[src/rtl/icebrk_abi_pkg.sv]
// Shared constants and types for the icebrk ABI host-side initiator.
package icebrk_abi_pkg;

   localparam int unsigned VID_W  = 14;
   localparam int unsigned DATA_W = 32;

   localparam logic [VID_W-1:0] VID_NOP = '0;

   typedef enum logic [1:0] {
      StIdle,
      StAccess,
      StRecover,
      StResp
   } abi_state_t;

   typedef struct packed {
      logic              read;
      logic [VID_W-1:0]  vid;
      logic [DATA_W-1:0] data;
   } abi_req_t;

   function automatic logic is_nop(input logic [VID_W-1:0] v);
      return v == VID_NOP;
   endfunction

endpackage

[src/rtl/icebrk_abi_master_if.sv]
// Host request/response port plus the core-side vid/read/in/out/wait_ bus.
interface icebrk_abi_master_if;
   import icebrk_abi_pkg::*;

   logic              req_valid;
   logic              req_ready;
   logic              req_read;
   logic [VID_W-1:0]  req_vid;
   logic [DATA_W-1:0] req_data;

   logic              rsp_valid;
   logic              rsp_ready;
   logic [DATA_W-1:0] rsp_data;
   logic              rsp_err;

   logic [VID_W-1:0]  vid;
   logic              read;
   logic [DATA_W-1:0] in;
   logic [DATA_W-1:0] out;
   logic              wait_;

   modport master (
      input  req_valid, req_read, req_vid, req_data, rsp_ready, out, wait_,
      output req_ready, rsp_valid, rsp_data, rsp_err, vid, read, in
   );

   modport slave (
      output req_valid, req_read, req_vid, req_data, rsp_ready, out, wait_,
      input  req_ready, rsp_valid, rsp_data, rsp_err, vid, read, in
   );

endinterface

[src/rtl/icebrk_stall_timer.sv]
// Saturating stall counter; expired_o flags the enabled edge that brings the count to TIMEOUT.
module icebrk_stall_timer #(
   parameter int unsigned TIMEOUT = 1024
) (
   input  logic clk,
   input  logic rst_n,
   input  logic clear_i,
   input  logic en_i,
   output logic expired_o
);

   localparam int unsigned CntW = (TIMEOUT > 0) ? $clog2(TIMEOUT + 1) : 1;
   localparam logic [CntW-1:0] CntMax  = CntW'(TIMEOUT);
   localparam logic [CntW-1:0] CntLast = CntW'((TIMEOUT > 0) ? TIMEOUT - 1 : 0);

   logic [CntW-1:0] cnt_q, cnt_d;

   always_comb begin
      cnt_d = cnt_q;
      if (clear_i) begin
         cnt_d = '0;
      end else if (en_i && (cnt_q != CntMax)) begin
         cnt_d = cnt_q + 1'b1;
      end
   end

   always_ff @(posedge clk or negedge rst_n) begin
      if (!rst_n) begin
         cnt_q <= '0;
      end else begin
         cnt_q <= cnt_d;
      end
   end

   // TIMEOUT of zero disables expiry entirely; CntMax is then 0 so the count also stays put.
   assign expired_o = (TIMEOUT != 0) && en_i && !clear_i && (cnt_q == CntLast);

endmodule

[src/rtl/icebrk_abi_master.sv]
// Single-outstanding initiator: host valid/ready request -> one ABI access -> one response.
module icebrk_abi_master
   import icebrk_abi_pkg::*;
#(
   parameter int unsigned TIMEOUT = 1024
) (
   input logic                 clk,
   input logic                 rst_n,
   icebrk_abi_master_if.master bus_io
);

   abi_state_t        state_q, state_d;
   abi_req_t          req_q, req_d;
   logic              req_ready_q, req_ready_d;
   logic              rsp_valid_q, rsp_valid_d;
   logic [DATA_W-1:0] rsp_data_q, rsp_data_d;
   logic              rsp_err_q, rsp_err_d;
   logic [VID_W-1:0]  vid_q, vid_d;
   logic              read_q, read_d;
   logic [DATA_W-1:0] in_q, in_d;

   logic req_hs;
   logic presented;
   logic expired;
   logic done;
   logic drive;

   // The first ACCESS cycle only loads the bus register; wait_ counts once vid is on the bus.
   assign req_hs    = bus_io.req_valid && req_ready_q;
   assign presented = (state_q == StAccess) && !is_nop(vid_q);
   assign done      = presented && (!bus_io.wait_ || expired);

   icebrk_stall_timer #(
      .TIMEOUT (TIMEOUT)
   ) u_stall_timer (
      .clk       (clk),
      .rst_n     (rst_n),
      .clear_i   (!presented),
      .en_i      (presented && bus_io.wait_),
      .expired_o (expired)
   );

   always_comb begin
      state_d    = state_q;
      req_d      = req_q;
      rsp_data_d = rsp_data_q;
      rsp_err_d  = rsp_err_q;
      unique case (state_q)
         StIdle: begin
            if (req_hs) begin
               req_d.read = bus_io.req_read;
               req_d.vid  = bus_io.req_vid;
               req_d.data = bus_io.req_data;
               if (is_nop(bus_io.req_vid)) begin
                  state_d    = StResp;
                  rsp_err_d  = 1'b1;
                  rsp_data_d = '0;
               end else begin
                  state_d = StAccess;
               end
            end
         end
         StAccess: begin
            if (done) begin
               state_d = StRecover;
               if (!bus_io.wait_) begin
                  rsp_err_d  = 1'b0;
                  rsp_data_d = req_q.read ? bus_io.out : '0;
               end else begin
                  rsp_err_d  = 1'b1;
                  rsp_data_d = '0;
               end
            end
         end
         StRecover: begin
            state_d = StResp;
         end
         StResp: begin
            if (bus_io.rsp_ready) begin
               state_d = StIdle;
            end
         end
         default: begin
            state_d = StIdle;
         end
      endcase
   end

   always_comb begin
      drive       = (state_q == StAccess) && !done;
      req_ready_d = (state_d == StIdle);
      rsp_valid_d = (state_d == StResp);
      vid_d       = drive ? req_q.vid : VID_NOP;
      read_d      = drive && req_q.read;
      in_d        = drive ? req_q.data : '0;
   end

   always_ff @(posedge clk or negedge rst_n) begin
      if (!rst_n) begin
         state_q     <= StIdle;
         req_q       <= '0;
         req_ready_q <= 1'b0;
         rsp_valid_q <= 1'b0;
         rsp_data_q  <= '0;
         rsp_err_q   <= 1'b0;
         vid_q       <= VID_NOP;
         read_q      <= 1'b0;
         in_q        <= '0;
      end else begin
         state_q     <= state_d;
         req_q       <= req_d;
         req_ready_q <= req_ready_d;
         rsp_valid_q <= rsp_valid_d;
         rsp_data_q  <= rsp_data_d;
         rsp_err_q   <= rsp_err_d;
         vid_q       <= vid_d;
         read_q      <= read_d;
         in_q        <= in_d;
      end
   end

   assign bus_io.req_ready = req_ready_q;
   assign bus_io.rsp_valid = rsp_valid_q;
   assign bus_io.rsp_data  = rsp_data_q;
   assign bus_io.rsp_err   = rsp_err_q;
   assign bus_io.vid       = vid_q;
   assign bus_io.read      = read_q;
   assign bus_io.in        = in_q;

endmodule

[src/flat_wrapper.sv]
// flat-port wrapper written by rule: the top's interface ports become plain ports
module icebrk_abi_master_flat import icebrk_abi_pkg::*;
#(
   parameter int unsigned TIMEOUT = 1024
)
  (clk, rst_n, bus_io_req_valid, bus_io_req_read, bus_io_req_vid, bus_io_req_data, bus_io_rsp_ready, bus_io_out, bus_io_wait_, bus_io_req_ready, bus_io_rsp_valid, bus_io_rsp_data, bus_io_rsp_err, bus_io_vid, bus_io_read, bus_io_in);
  icebrk_abi_master_if bus_io_i ();
  input logic clk;
  input logic rst_n;
  input wire logic [$bits(bus_io_i.req_valid)-1:0] bus_io_req_valid;
  input wire logic [$bits(bus_io_i.req_read)-1:0] bus_io_req_read;
  input wire logic [$bits(bus_io_i.req_vid)-1:0] bus_io_req_vid;
  input wire logic [$bits(bus_io_i.req_data)-1:0] bus_io_req_data;
  input wire logic [$bits(bus_io_i.rsp_ready)-1:0] bus_io_rsp_ready;
  input wire logic [$bits(bus_io_i.out)-1:0] bus_io_out;
  input wire logic [$bits(bus_io_i.wait_)-1:0] bus_io_wait_;
  output wire logic [$bits(bus_io_i.req_ready)-1:0] bus_io_req_ready;
  output wire logic [$bits(bus_io_i.rsp_valid)-1:0] bus_io_rsp_valid;
  output wire logic [$bits(bus_io_i.rsp_data)-1:0] bus_io_rsp_data;
  output wire logic [$bits(bus_io_i.rsp_err)-1:0] bus_io_rsp_err;
  output wire logic [$bits(bus_io_i.vid)-1:0] bus_io_vid;
  output wire logic [$bits(bus_io_i.read)-1:0] bus_io_read;
  output wire logic [$bits(bus_io_i.in)-1:0] bus_io_in;
  assign bus_io_i.req_valid = bus_io_req_valid;
  assign bus_io_i.req_read = bus_io_req_read;
  assign bus_io_i.req_vid = bus_io_req_vid;
  assign bus_io_i.req_data = bus_io_req_data;
  assign bus_io_i.rsp_ready = bus_io_rsp_ready;
  assign bus_io_i.out = bus_io_out;
  assign bus_io_i.wait_ = bus_io_wait_;
  assign bus_io_req_ready = bus_io_i.req_ready;
  assign bus_io_rsp_valid = bus_io_i.rsp_valid;
  assign bus_io_rsp_data = bus_io_i.rsp_data;
  assign bus_io_rsp_err = bus_io_i.rsp_err;
  assign bus_io_vid = bus_io_i.vid;
  assign bus_io_read = bus_io_i.read;
  assign bus_io_in = bus_io_i.in;
  icebrk_abi_master #(.TIMEOUT(TIMEOUT)) u_core (.clk(clk), .rst_n(rst_n), .bus_io(bus_io_i));
endmodule
[config.mk]
export PLATFORM = ihp-sg13g2
export DESIGN_NAME = icebrk_abi_master_flat
export DESIGN_NICKNAME = d
export VERILOG_FILES = /design/src/rtl/icebrk_abi_pkg.sv /design/src/rtl/icebrk_abi_master_if.sv /design/src/rtl/icebrk_stall_timer.sv /design/src/rtl/icebrk_abi_master.sv /design/src/flat_wrapper.sv
export SDC_FILE = /design/constraint.sdc
export NUM_CORES = 1
export LEC_CHECK = 0
export BUFFER_PORTS_ARGS = -buffer_cell sg13g2_buf_2
export CAP_MARGIN = 20
export CORE_ASPECT_RATIO = 1.1
export CORE_MARGIN = 24
export CORE_UTILIZATION = 40
export DETAILED_ROUTE_END_ITERATION = 16
export SLEW_MARGIN = 10
export SYNTH_ARGS = -nofsm -noshare
export SYNTH_HDL_FRONTEND = slang
export SYNTH_HIERARCHICAL = 1
export SYNTH_SLANG_ARGS = --single-unit
[constraint.sdc]
create_clock -name clk -period 3.25 [get_ports clk]
set_input_delay 0.1625 -clock clk [delete_from_list [all_inputs] [get_ports clk]]
set_output_delay 0.1625 -clock clk [all_outputs]
set_load 0.1 [all_outputs]
==> results of run 1 <==
cell families (layout without fill, tap and decap cells):
kind of cell	after synthesis	after routing
multiplexers	80	80
AND/OR/NAND/NOR	135	135
flip-flops	142	142
AO/OA/AOI/OAI	8	8
XOR/XNOR	10	10
buffers and inverters	24	326
layer usage:
layer | GRT usage | share of wire | routed length (um)
Metal2 | 0.151 | 0.50 | 10400
Metal3 | 0.114 | 0.49 | 10100
Metal4 | 0 | 0.011 | 220
Metal5 | 0 | 0 | 0
through the flow:
stage / utilization / hold slack [ps]
detailed placement: 0.475 / 261
global route: 0.571 / 21.7
CTS: 0.571 / 31.0
finish: 0.571 / 52.1
floorplan: - / 254
global placement: 0.475 / 262
power breakdown:
group	total [mW]	switching (mW)	internal (mW)
Sequential	3.53	0.213	3.32
Combinational	2.50	1.75	0.749
Clock	2.09	0.623	1.47
state kept, by name, summed over array words and instances (netlist names):
signal	count
u_core/u_stall_timer/cnt_q	11
u_core/bus_io.rsp_valid	1
u_core/req_q	47
u_core/bus_io.rsp_data	32
u_core/bus_io.read	1
u_core/bus_io.in	32
u_core/bus_io.rsp_err	1
u_core/state_q	2
u_core/bus_io.vid	14
u_core/bus_io.req_ready	1
cell usage after synthesis:
cell type	count	area (um2)
a21oi_1	3	27.2
a21oi_2	1	14.5
a22oi_1	1	10.8
and2_1	80	726
and3_1	1	12.7
and4_1	2	29.0
buf_1	8	58.1
buf_16	3	136
buf_2	5	45.4
buf_8	3	70.8
dfrbpq_1	142	6960
inv_1	5	27.2
mux2_1	80	1450
nand2_1	6	43.5
nand2b_1	4	36.3
nand3_1	2	18.1
nand3b_1	1	12.7
nand4_1	5	54.4
nor2_1	17	123
nor2b_1	3	27.2
nor3_1	4	36.3
nor3_2	1	16.3
nor4_1	5	54.4
nor4_2	3	65.3
o21ai_1	3	27.2
or2_1	1	9.07
xnor2_1	5	72.6
xor2_1	5	72.6
worst paths after layout:
check	startpoint	endpoint	slack, ps	cells after the start
worst min-delay path	bus_io_out[8]	u_core/bus_io.rsp_data[8]$_DFFE_PN0P_	50	3
min in group asynchronous	rst_n	u_core/bus_io.in[24]$_DFF_PN0_	380	2
max in group asynchronous	rst_n	u_core/req_q[12]$_DFFE_PN0P_	1910	6
worst max register to register	u_core/state_q[0]$_DFF_PN0_	u_core/bus_io.rsp_data[12]$_DFFE_PN0P_	830	12
worst min register to register	u_core/req_q[20]$_DFFE_PN0P_	u_core/bus_io.in[20]$_DFF_PN0_	270	1
worst max-delay path	u_core/state_q[0]$_DFF_PN0_	u_core/bus_io.rsp_data[12]$_DFFE_PN0P_	830	12
layout by cell type, fill, tap and decap left out, types with 4 or more instances in the layout:
master / Yosys / layout
and2_1: 80 / 80
buf_1: 8 / 45
buf_16: 3 / 16
buf_2: 5 / 165
buf_8: 3 / 33
dfrbpq_1: 142 / 142
dlygate4sd3_1: 0 / 48
inv_1: 5 / 19
mux2_1: 80 / 80
nand2_1: 6 / 6
nand2b_1: 4 / 4
nand4_1: 5 / 5
nor2_1: 17 / 17
nor3_1: 4 / 4
nor4_1: 5 / 5
xnor2_1: 5 / 5
xor2_1: 5 / 5
layout make-up:
| class | count | area [um2] |
|---|---|---|
| clock buffers | 49 | 1500 |
| clock inverters | 14 | 76.2 |
| fillers | 1203 | 10600 |
| inverters | 5 | 27.2 |
| multi-input cells | 233 | 2940 |
| flip-flops and latches | 142 | 6960 |
| repair buffers | 258 | 2610 |
critical path: cells and delay by family (launching register included):
family,cells,cell delay [ps]
DFF,1,220
muxes,1,170
AOI/OAI and AO/OA,1,190
buffers and inverters,2,410
and+or+nand+nor,8,1300
==> results.py, run 1 <==
metrics = {
    "timing": {
        "finClkSkew_ps": 6.10,
        "fin_setup_tns_ps": 0,
        "rsz0062_at_grt": "false",
        "period_minus_slack_ps": 2420,
        "hold_viol_final": 0,
        "final_max_slew_viol_count": 0,
        "drv_fanout": 1,
        "relSlewSlack": 0.883,
        "min_period_over_period": 0.745,
        "worst_slack_ps": 828,
        "tightest_slew_ps": 292,
        "setup-violations-final": 0,
        "fmax_ghz": 0.413,
    },
    "final_layout": {
        "layout.nets": 773,
        "diodes": 0,
        "stdcell_count": 701,
        "stdcell_area_um2": 14100,
        "drive_gt1_frac": 0.312,
        "areaGrowthSynthToFinish_pct": 37.9,
    },
    "setup_path": {
        "cp.required_ps": 3490,
        "startpoint_type": "flip-flop",
        "slowest_stage": "nand4_1",
        "cp.arrival_ps": 2670,
        "crit_fanout": 8,
        "critPathMaxStageDelay_ps": 270,
        "crit_chain": "nor2b_1 > nand2_1 > nor2_1 > nand4_1 > nor3_1 > and2_1 > nor2b_1 > nor2_1 > a22oi_1 > buf_1 > buf_1 > mux2_1",
        "crit_type": "reg2reg",
        "crit_path_end_kind": "flip-flop",
    },
    "global_routing": {
        "grt_usage": 0.0653,
        "grt_max_degree": 17,
        "antenna_found_initial": 0,
        "grt_first_pass_wirelength_mm": 31.3,
        "grt-ovfl-total": 0,
        "grt_pass1_vias": 4260,
    },
    "power": {
        "power_density_nw_per_um2": 576,
        "power.total_mw": 8.13,
        "peakVddDrop_v": 0.00331,
        "power_leakage_nw": 796,
    },
    "synthesis": {
        "syn-cell-area_um2": 10200,
        "syn_nets": 483,
        "synth-compound-area-share": 0.00780,
        "synth_warnings": 5,
        "ys_seq_area_frac": 0.680,
        "synthMuxAreaShare": 0.142,
        "synthCells": 399,
        "synth_simple_gate_area_frac": 0.124,
        "ys_seq_elements": 142,
        "synth_comb_area_leader": "multiplexers",
        "syn_avg_cell_area_um2": 25.7,
        "synth.distinct_cells": 28,
        "synth_xor_area_frac": 0.0142,
    },
    "placed_design": {
        "placed_area_um2": 11700,
        "placed_cells": 590,
        "dp_hpwl_mm": 15.7,
        "place_ws_ps": 913,
        "gp_congestion": 0.564,
        "io_buffer_count": 165,
    },
    "floorplan": {
        "nWellTaps": 0,
        "start_util": 0.414,
        "rows": 43,
        "die_area_um2": 43300,
        "core-area_um2": 24700,
        "die_w_um": 201,
        "die_height_um": 216,
        "ios": 166,
    },
    "drt": {
        "ant_nets": 0,
        "drt_wl_total_mm": 20.8,
        "first_iter_violations": 132,
        "vias": 3822,
        "drc": 0,
        "via_per_inst": 5.45,
        "dr.pass1.iters": 4,
        "routedWlPerCell_um": 29.6,
    },
    "run": {
        "drv_cap": 0,
    },
    "clocking": {
        "cts_root_buffer": "buf_8",
        "postCtsSetupBuffers": 0,
        "clock_latency_ps": 370,
        "cts_hold_buffers": 48,
        "numClockSinks": 142,
        "clockBufferDepth": 3,
        "ctsResizeCount": 0,
        "htree_levels": 5,
        "cts_buffers": 49,
        "cts_tree": "built",
        "clk_pin_slew_ps": 30,
    },
    "outcome": {
        "violations": "max-fanout violations",
        "run_status": "complete, but fails checks",
    },
    "min_path": {
        "hold_class": "in2reg",
    },
}
Note: power is estimated with default switching activity, not from simulation.
==> run 2: changes to the inputs <==
==> constraint.sdc (replaced) <==
create_clock -name clk -period 2.38 [get_ports clk]
set_input_delay 0.119 -clock clk [delete_from_list [all_inputs] [get_ports clk]]
set_output_delay 0.119 -clock clk [all_outputs]
set_load 0.1 [all_outputs]
==> run 2 against run 1 <==
Against the previous run:
- the flow still finishes with violations (max-fanout violations)
- clock-buffer cell count unchanged
- final cell count up 2.9%
- die area unchanged
- largest cell class unchanged
- highest routed layer unchanged
==> results.py, run 2 (synthesis results as in run 1) <==
metrics = {
    "floorplan": {
        "rows": 43,
        "die_height_um": 216,
        "core-area_um2": 24700,
        "start_util": 0.414,
        "ios": 166,
        "die_area_um2": 43300,
        "nWellTaps": 0,
        "die_w_um": 201,
    },
    "power": {
        "p_clk_frac": 0.256,
        "switching_share": 0.319,
        "peakVddDrop_v": 0.00963,
        "p_int_mw": 7.59,
        "power_frac_comb": 0.311,
        "p_sw_mw": 3.55,
        "power.total_mw": 11.1,
        "power_density_nw_per_um2": 773,
        "seqPwrFrac": 0.433,
        "power_leakage_nw": 780,
    },
    "timing": {
        "setup-violations-final": 0,
        "tightest_slew_ps": 266,
        "final_max_slew_viol_count": 0,
        "fin_setup_tns_ps": 0,
        "fin_hold_ws_ps": 14.7,
        "fmax_ghz": 0.468,
        "period_minus_slack_ps": 2140,
        "drv_fanout": 1,
        "rsz0062_at_grt": "false",
        "relSlewSlack": 0.894,
        "finClkSkew_ps": 15.9,
        "min_period_over_period": 0.898,
        "hold_viol_final": 0,
    },
    "placed_design": {
        "placed_cells": 594,
        "io_buffer_count": 165,
        "placed_area_um2": 11800,
        "dp_hpwl_mm": 15.9,
        "gp_congestion": 0.562,
    },
    "setup_path": {
        "cp.arrival_ps": 2380,
        "r2r-start": "u_core/state_q[0]$_DFF_PN0_",
        "crit_type": "reg2reg",
        "reg2reg_depth": 12,
        "worstReg2RegEnd": "u_core/bus_io.rsp_data[7]$_DFFE_PN0P_",
        "crit_path_end_kind": "flip-flop",
        "reg2reg_slack_ps": 240,
        "crit_fanout": 8,
        "cp.required_ps": 2630,
        "startpoint_type": "flip-flop",
    },
    "final_layout": {
        "largest_reg_flops": 47,
        "multi_input_area_um2": 2940,
        "layout.nets": 793,
        "layout_commonest_cell": "buf_2",
        "drive_gt1_frac": 0.307,
        "final-seq-area_um2": 6960,
        "stdcell_area_um2": 14400,
        "layout_common_cells": "buf_2 (167), dfrbpq_1 (142), and2_1 (80), mux2_1 (80), dlygate4sd3_1 (64)",
        "largest_register": "u_core/req_q",
        "areaGrowthSynthToFinish_pct": 40.8,
        "stdcell_count": 721,
        "fillCellCount": 1211,
        "diodes": 0,
    },
    "run": {
        "drv_cap": 0,
    },
    "drt": {
        "first_iter_violations": 140,
        "wl_metal2_mm": 11.3,
        "drt_wl_total_mm": 21.5,
        "via_per_inst": 5.39,
        "dr.pass1.iters": 4,
        "metal3_length_mm": 10.1,
        "ant_nets": 0,
        "routedWlPerCell_um": 29.9,
        "wl_metal4_um": 86,
        "vias": 3887,
        "drc": 0,
    },
    "clocking": {
        "cts_buffers": 49,
        "clk_pin_slew_ps": 30,
        "cts_tree": "built",
        "postCtsSetupBuffers": 0,
        "cts_root_buffer": "buf_8",
        "htree_levels": 5,
        "clock_latency_ps": 370,
        "clockBufferDepth": 3,
        "numClockSinks": 142,
    },
    "outcome": {
        "violations": "max-fanout violations",
        "run_status": "complete, but fails checks",
    },
    "global_routing": {
        "grt_first_pass_wirelength_mm": 32.3,
        "grt_usage": 0.0677,
        "grt_max_degree": 17,
        "grt_pass1_vias": 4313,
        "antenna_found_initial": 0,
        "grt-ovfl-total": 0,
    },
    "min_path": {
        "worstHoldEndpoint": "u_core/bus_io.rsp_data[28]$_DFFE_PN0P_",
        "hold_class": "in2reg",
        "whs_path_depth": 3,
        "hp-start": "bus_io_out[28]",
    },
}
run 2: repair_timing:
item,in CTS,in global routing
resized for setup,0,0
endpoints found under the hold margin,67,0
hold buffers,64,0
run 2: per-layer routing:
metal | global-route usage | part of all wire | up-vias
Metal5 | 0 | 0 | -
Metal4 | 0.000828 | 0.0040 | 0
Metal3 | 0.114 | 0.47 | 20
Metal2 | 0.162 | 0.53 | 1772
Metal1 | - | - | 2095
run 2: worst max-delay path, stage by stage (launching register included):
cell and delay (ps):
dfrbpq_1 220, nor2b_1 190, nand2_1 90, nor2_1 180, nand4_1 260, nor3_1 220
and2_1 150, nor2b_1 50, nor2_1 60, a22oi_1 70, buf_2 150, buf_1 200
mux2_1 180
run 2: how the worst max path moves through the flow:
stage                              startpoint                                     end  slack (ps)  depth (start not counted)
6_report          u_core/state_q[0]$_DFF_PN0_   u_core/bus_io.rsp_data[7]$_DFFE_PN0P_         240                         12
5_1_grt           u_core/state_q[0]$_DFF_PN0_  u_core/bus_io.rsp_data[21]$_DFFE_PN0P_           8                         12
4_1_cts           u_core/state_q[0]$_DFF_PN0_  u_core/bus_io.rsp_data[21]$_DFFE_PN0P_         250                         12
3_5_place_dp      u_core/state_q[0]$_DFF_PN0_  u_core/bus_io.rsp_data[21]$_DFFE_PN0P_         270                         12
3_3_place_gp      u_core/state_q[0]$_DFF_PN0_   u_core/bus_io.rsp_data[7]$_DFFE_PN0P_         360                         12
2_1_floorplan  u_core/bus_io.vid[1]$_DFF_PN0_  u_core/bus_io.rsp_data[10]$_DFFE_PN0P_         270                         13
run 2: per-stage QoR:
| step | setup WS, ps | utilization |
|---|---|---|
| 2_1_floorplan | 273 | - |
| 3_3_place_gp | 358 | 0.476 |
| 3_5_place_dp | 274 | 0.476 |
| 4_1_cts | 250 | 0.582 |
| 5_1_grt | 8.21 | 0.582 |
| 6_report | 244 | 0.582 |
run 2: area by class of cell:
cell class / count / share of cell area
Clock inverter: 14 / 0.00529
Multi-Input combinational cell: 233 / 0.204
Clock buffer: 49 / 0.104
Timing Repair Buffer: 278 / 0.201
Inverter: 5 / 0.00189
Sequential cell: 142 / 0.483
run 2: power by group through the flow:
stage	Sequential (mW)	Clock [mW]	Combinational [mW]
after detailed placement	4.86	0	3.41
after floorplan	6.51	0	1.09
after global placement	4.84	0	3.39
after global routing	4.90	3.02	3.62
final	4.83	2.85	3.46
after CTS	4.84	2.89	3.48
==> run 3: changes to the inputs <==
--- a/config.mk
+++ b/config.mk
@@ -9,9 +9,9 @@
 export CAP_MARGIN = 20
 export CORE_ASPECT_RATIO = 1.1
 export CORE_MARGIN = 24
-export CORE_UTILIZATION = 40
+export CORE_UTILIZATION = 50
 export DETAILED_ROUTE_END_ITERATION = 16
-export SLEW_MARGIN = 10
+export PLACE_DENSITY = 0.78
 export SYNTH_ARGS = -nofsm -noshare
 export SYNTH_HDL_FRONTEND = slang
 export SYNTH_HIERARCHICAL = 1
==> run 3 against run 2 <==
Against the previous run:
- the flow still finishes with violations (max-fanout violations)
- routed wire length is 5.6% higher
- cell area hardly changed
- sequential power hardly changed
- setup slack worse by 14 ps
- hold slack better by 3.3 ps
- maximum frequency is 0.66% lower
- sequential share of layout area hardly changed
- core utilization is 13 points higher
==> results.py, run 3 (synthesis results as in run 1) <==
metrics = {
    "clocking": {
        "cts_root_buffer": "buf_8",
        "cts_tree": "built",
        "clk_pin_slew_ps": 20,
        "cts_buffers": 49,
        "numClockSinks": 142,
        "clockBufferDepth": 3,
        "clock_latency_ps": 370,
        "htree_levels": 5,
    },
    "floorplan": {
        "die_w_um": 184,
        "core-area_um2": 20100,
        "start_util": 0.509,
        "nWellTaps": 0,
        "ios": 166,
        "rows": 39,
        "die_height_um": 198,
        "die_area_um2": 36500,
    },
    "setup_path": {
        "cp.required_ps": 2620,
        "worstReg2RegEnd": "u_core/bus_io.rsp_data[23]$_DFFE_PN0P_",
        "r2r-start": "u_core/bus_io.vid[1]$_DFF_PN0_",
        "crit_type": "reg2reg",
        "reg2reg_depth": 13,
        "reg2reg_slack_ps": 230,
        "cp.arrival_ps": 2390,
        "crit_fanout": 8,
        "crit_path_end_kind": "flip-flop",
        "startpoint_type": "flip-flop",
    },
    "drt": {
        "highest_layer": "Metal5",
        "metal3_length_mm": 9.76,
        "vias": 4040,
        "ant_nets": 0,
        "via_per_inst": 5.59,
        "routedWlPerCell_um": 31.5,
        "drt_wl_total_mm": 22.8,
        "wl_metal4_um": 376,
        "dr.pass1.iters": 6,
        "wl_metal2_mm": 12.6,
        "first_iter_violations": 145,
        "drc": 0,
    },
    "min_path": {
        "worstHoldEndpoint": "u_core/bus_io.rsp_data[28]$_DFFE_PN0P_",
        "hold_class": "in2reg",
        "hp-start": "bus_io_out[28]",
        "whs_path_depth": 3,
    },
    "run": {
        "drv_cap": 0,
    },
    "timing": {
        "final_max_slew_viol_count": 0,
        "drv_fanout": 1,
        "fmax_ghz": 0.465,
        "tightest_slew_ps": 359,
        "min_period_over_period": 0.904,
        "rsz0062_at_grt": "false",
        "finClkSkew_ps": 13.7,
        "fin_setup_tns_ps": 0,
        "hold_viol_final": 0,
        "setup-violations-final": 0,
        "period_minus_slack_ps": 2150,
        "relSlewSlack": 0.857,
    },
    "outcome": {
        "run_status": "complete, but fails checks",
        "violations": "max-fanout violations",
    },
    "final_layout": {
        "areaGrowthSynthToFinish_pct": 40.8,
        "final_util": 0.717,
        "fillCellCount": 777,
        "drive_gt1_frac": 0.308,
        "layout_commonest_cell": "buf_2",
        "layout_common_cells": "buf_2 (168), dfrbpq_1 (142), and2_1 (80), mux2_1 (80), dlygate4sd3_1 (62)",
        "diodes": 0,
        "layout.nets": 795,
        "largest_reg_flops": 47,
        "largest_register": "u_core/req_q",
    },
    "global_routing": {
        "antenna_found_initial": 0,
        "grt-ovfl-total": 0,
        "grt_first_pass_wirelength_mm": 33.4,
        "grt_max_degree": 17,
        "grt_pass1_vias": 4254,
        "grt_usage": 0.0834,
    },
    "placed_design": {
        "dp_hpwl_mm": 15.9,
        "io_buffer_count": 165,
        "gp_congestion": 0.591,
    },
    "power": {
        "peakVddDrop_v": 0.00637,
        "power_density_nw_per_um2": 776,
        "power_leakage_nw": 504,
    },
}
run 3: cell count changes in the layout (fill, tap and decap cells not counted), sizes merged:
cell / delta
buf: +4
dlygate4sd3: -2
run 3: power breakdown:
part           internal [mW]  switching [mW]
Clock                   2.01           0.837
Combinational           1.05            2.44
Sequential              4.54           0.309
Total                   7.59            3.59
run 3: worst max-delay path: stages, from the launching register on:
cell and delay [ps]:
dfrbpq_1 180, nor4_2 160, nand4_1 270, nand2_1 120, nor2_2 90, nand4_1 60, buf_2 90, nor3_1 60
and2_1 90, nor2b_1 90, nor2_1 50, a22oi_1 280, buf_1 280, mux2_1 210
run 3: metal layers:
metal	vias to the layer above	track usage
Metal5	-	0
Metal4	5	0.00246
Metal1	2105	-
Metal2	1856	0.212
Metal3	74	0.128
run 3: layout make-up:
cell class / count / area [um2] / area share
flip-flops and latches: 142 / 6960 / 0.483
multi-input cells: 233 / 2940 / 0.204
repair buffers: 280 / 2900 / 0.201
clock buffers: 49 / 1500 / 0.104
clock inverters: 14 / 76.2 / 0.00529
inverters: 5 / 27.2 / 0.00189
run 3: metrics by stage:
stage	power [mW]	instance area, um2	worst slack [ps]	hold WS [ps]	std cells
2_1_floorplan	7.60	10200	273	216	399
3_3_place_gp	8.21	11800	323	259	595
3_5_place_dp	8.28	11800	233	260	595
4_1_cts	11.2	14200	155	1.09	708
5_1_grt	11.5	14400	7.23	4.80	723
6_report	11.2	14400	229	18.0	723
run 3: worst max path at each step:
stage | from | end | slack [ps] | cells past startpoint
after detailed placement | u_core/state_q[0]$_DFF_PN0_ | u_core/bus_io.rsp_data[18]$_DFFE_PN0P_ | 230 | 11
after global placement | u_core/state_q[0]$_DFF_PN0_ | u_core/bus_io.rsp_data[14]$_DFFE_PN0P_ | 320 | 11
after floorplan | u_core/bus_io.vid[1]$_DFF_PN0_ | u_core/bus_io.rsp_data[10]$_DFFE_PN0P_ | 270 | 13
after global routing | u_core/bus_io.vid[1]$_DFF_PN0_ | u_core/bus_io.rsp_data[12]$_DFFE_PN0P_ | 7 | 13
after CTS | u_core/state_q[0]$_DFF_PN0_ | u_core/bus_io.rsp_data[18]$_DFFE_PN0P_ | 160 | 11
final | u_core/bus_io.vid[1]$_DFF_PN0_ | u_core/bus_io.rsp_data[23]$_DFFE_PN0P_ | 230 | 13
run 3: repair_timing:
action	4_1_cts	5_1_grt
hold endpoints to repair	50	12
hold buffers	50	12
resized for setup	0	1
endpoints found under the setup margin	0	48
setup buffers	0	3
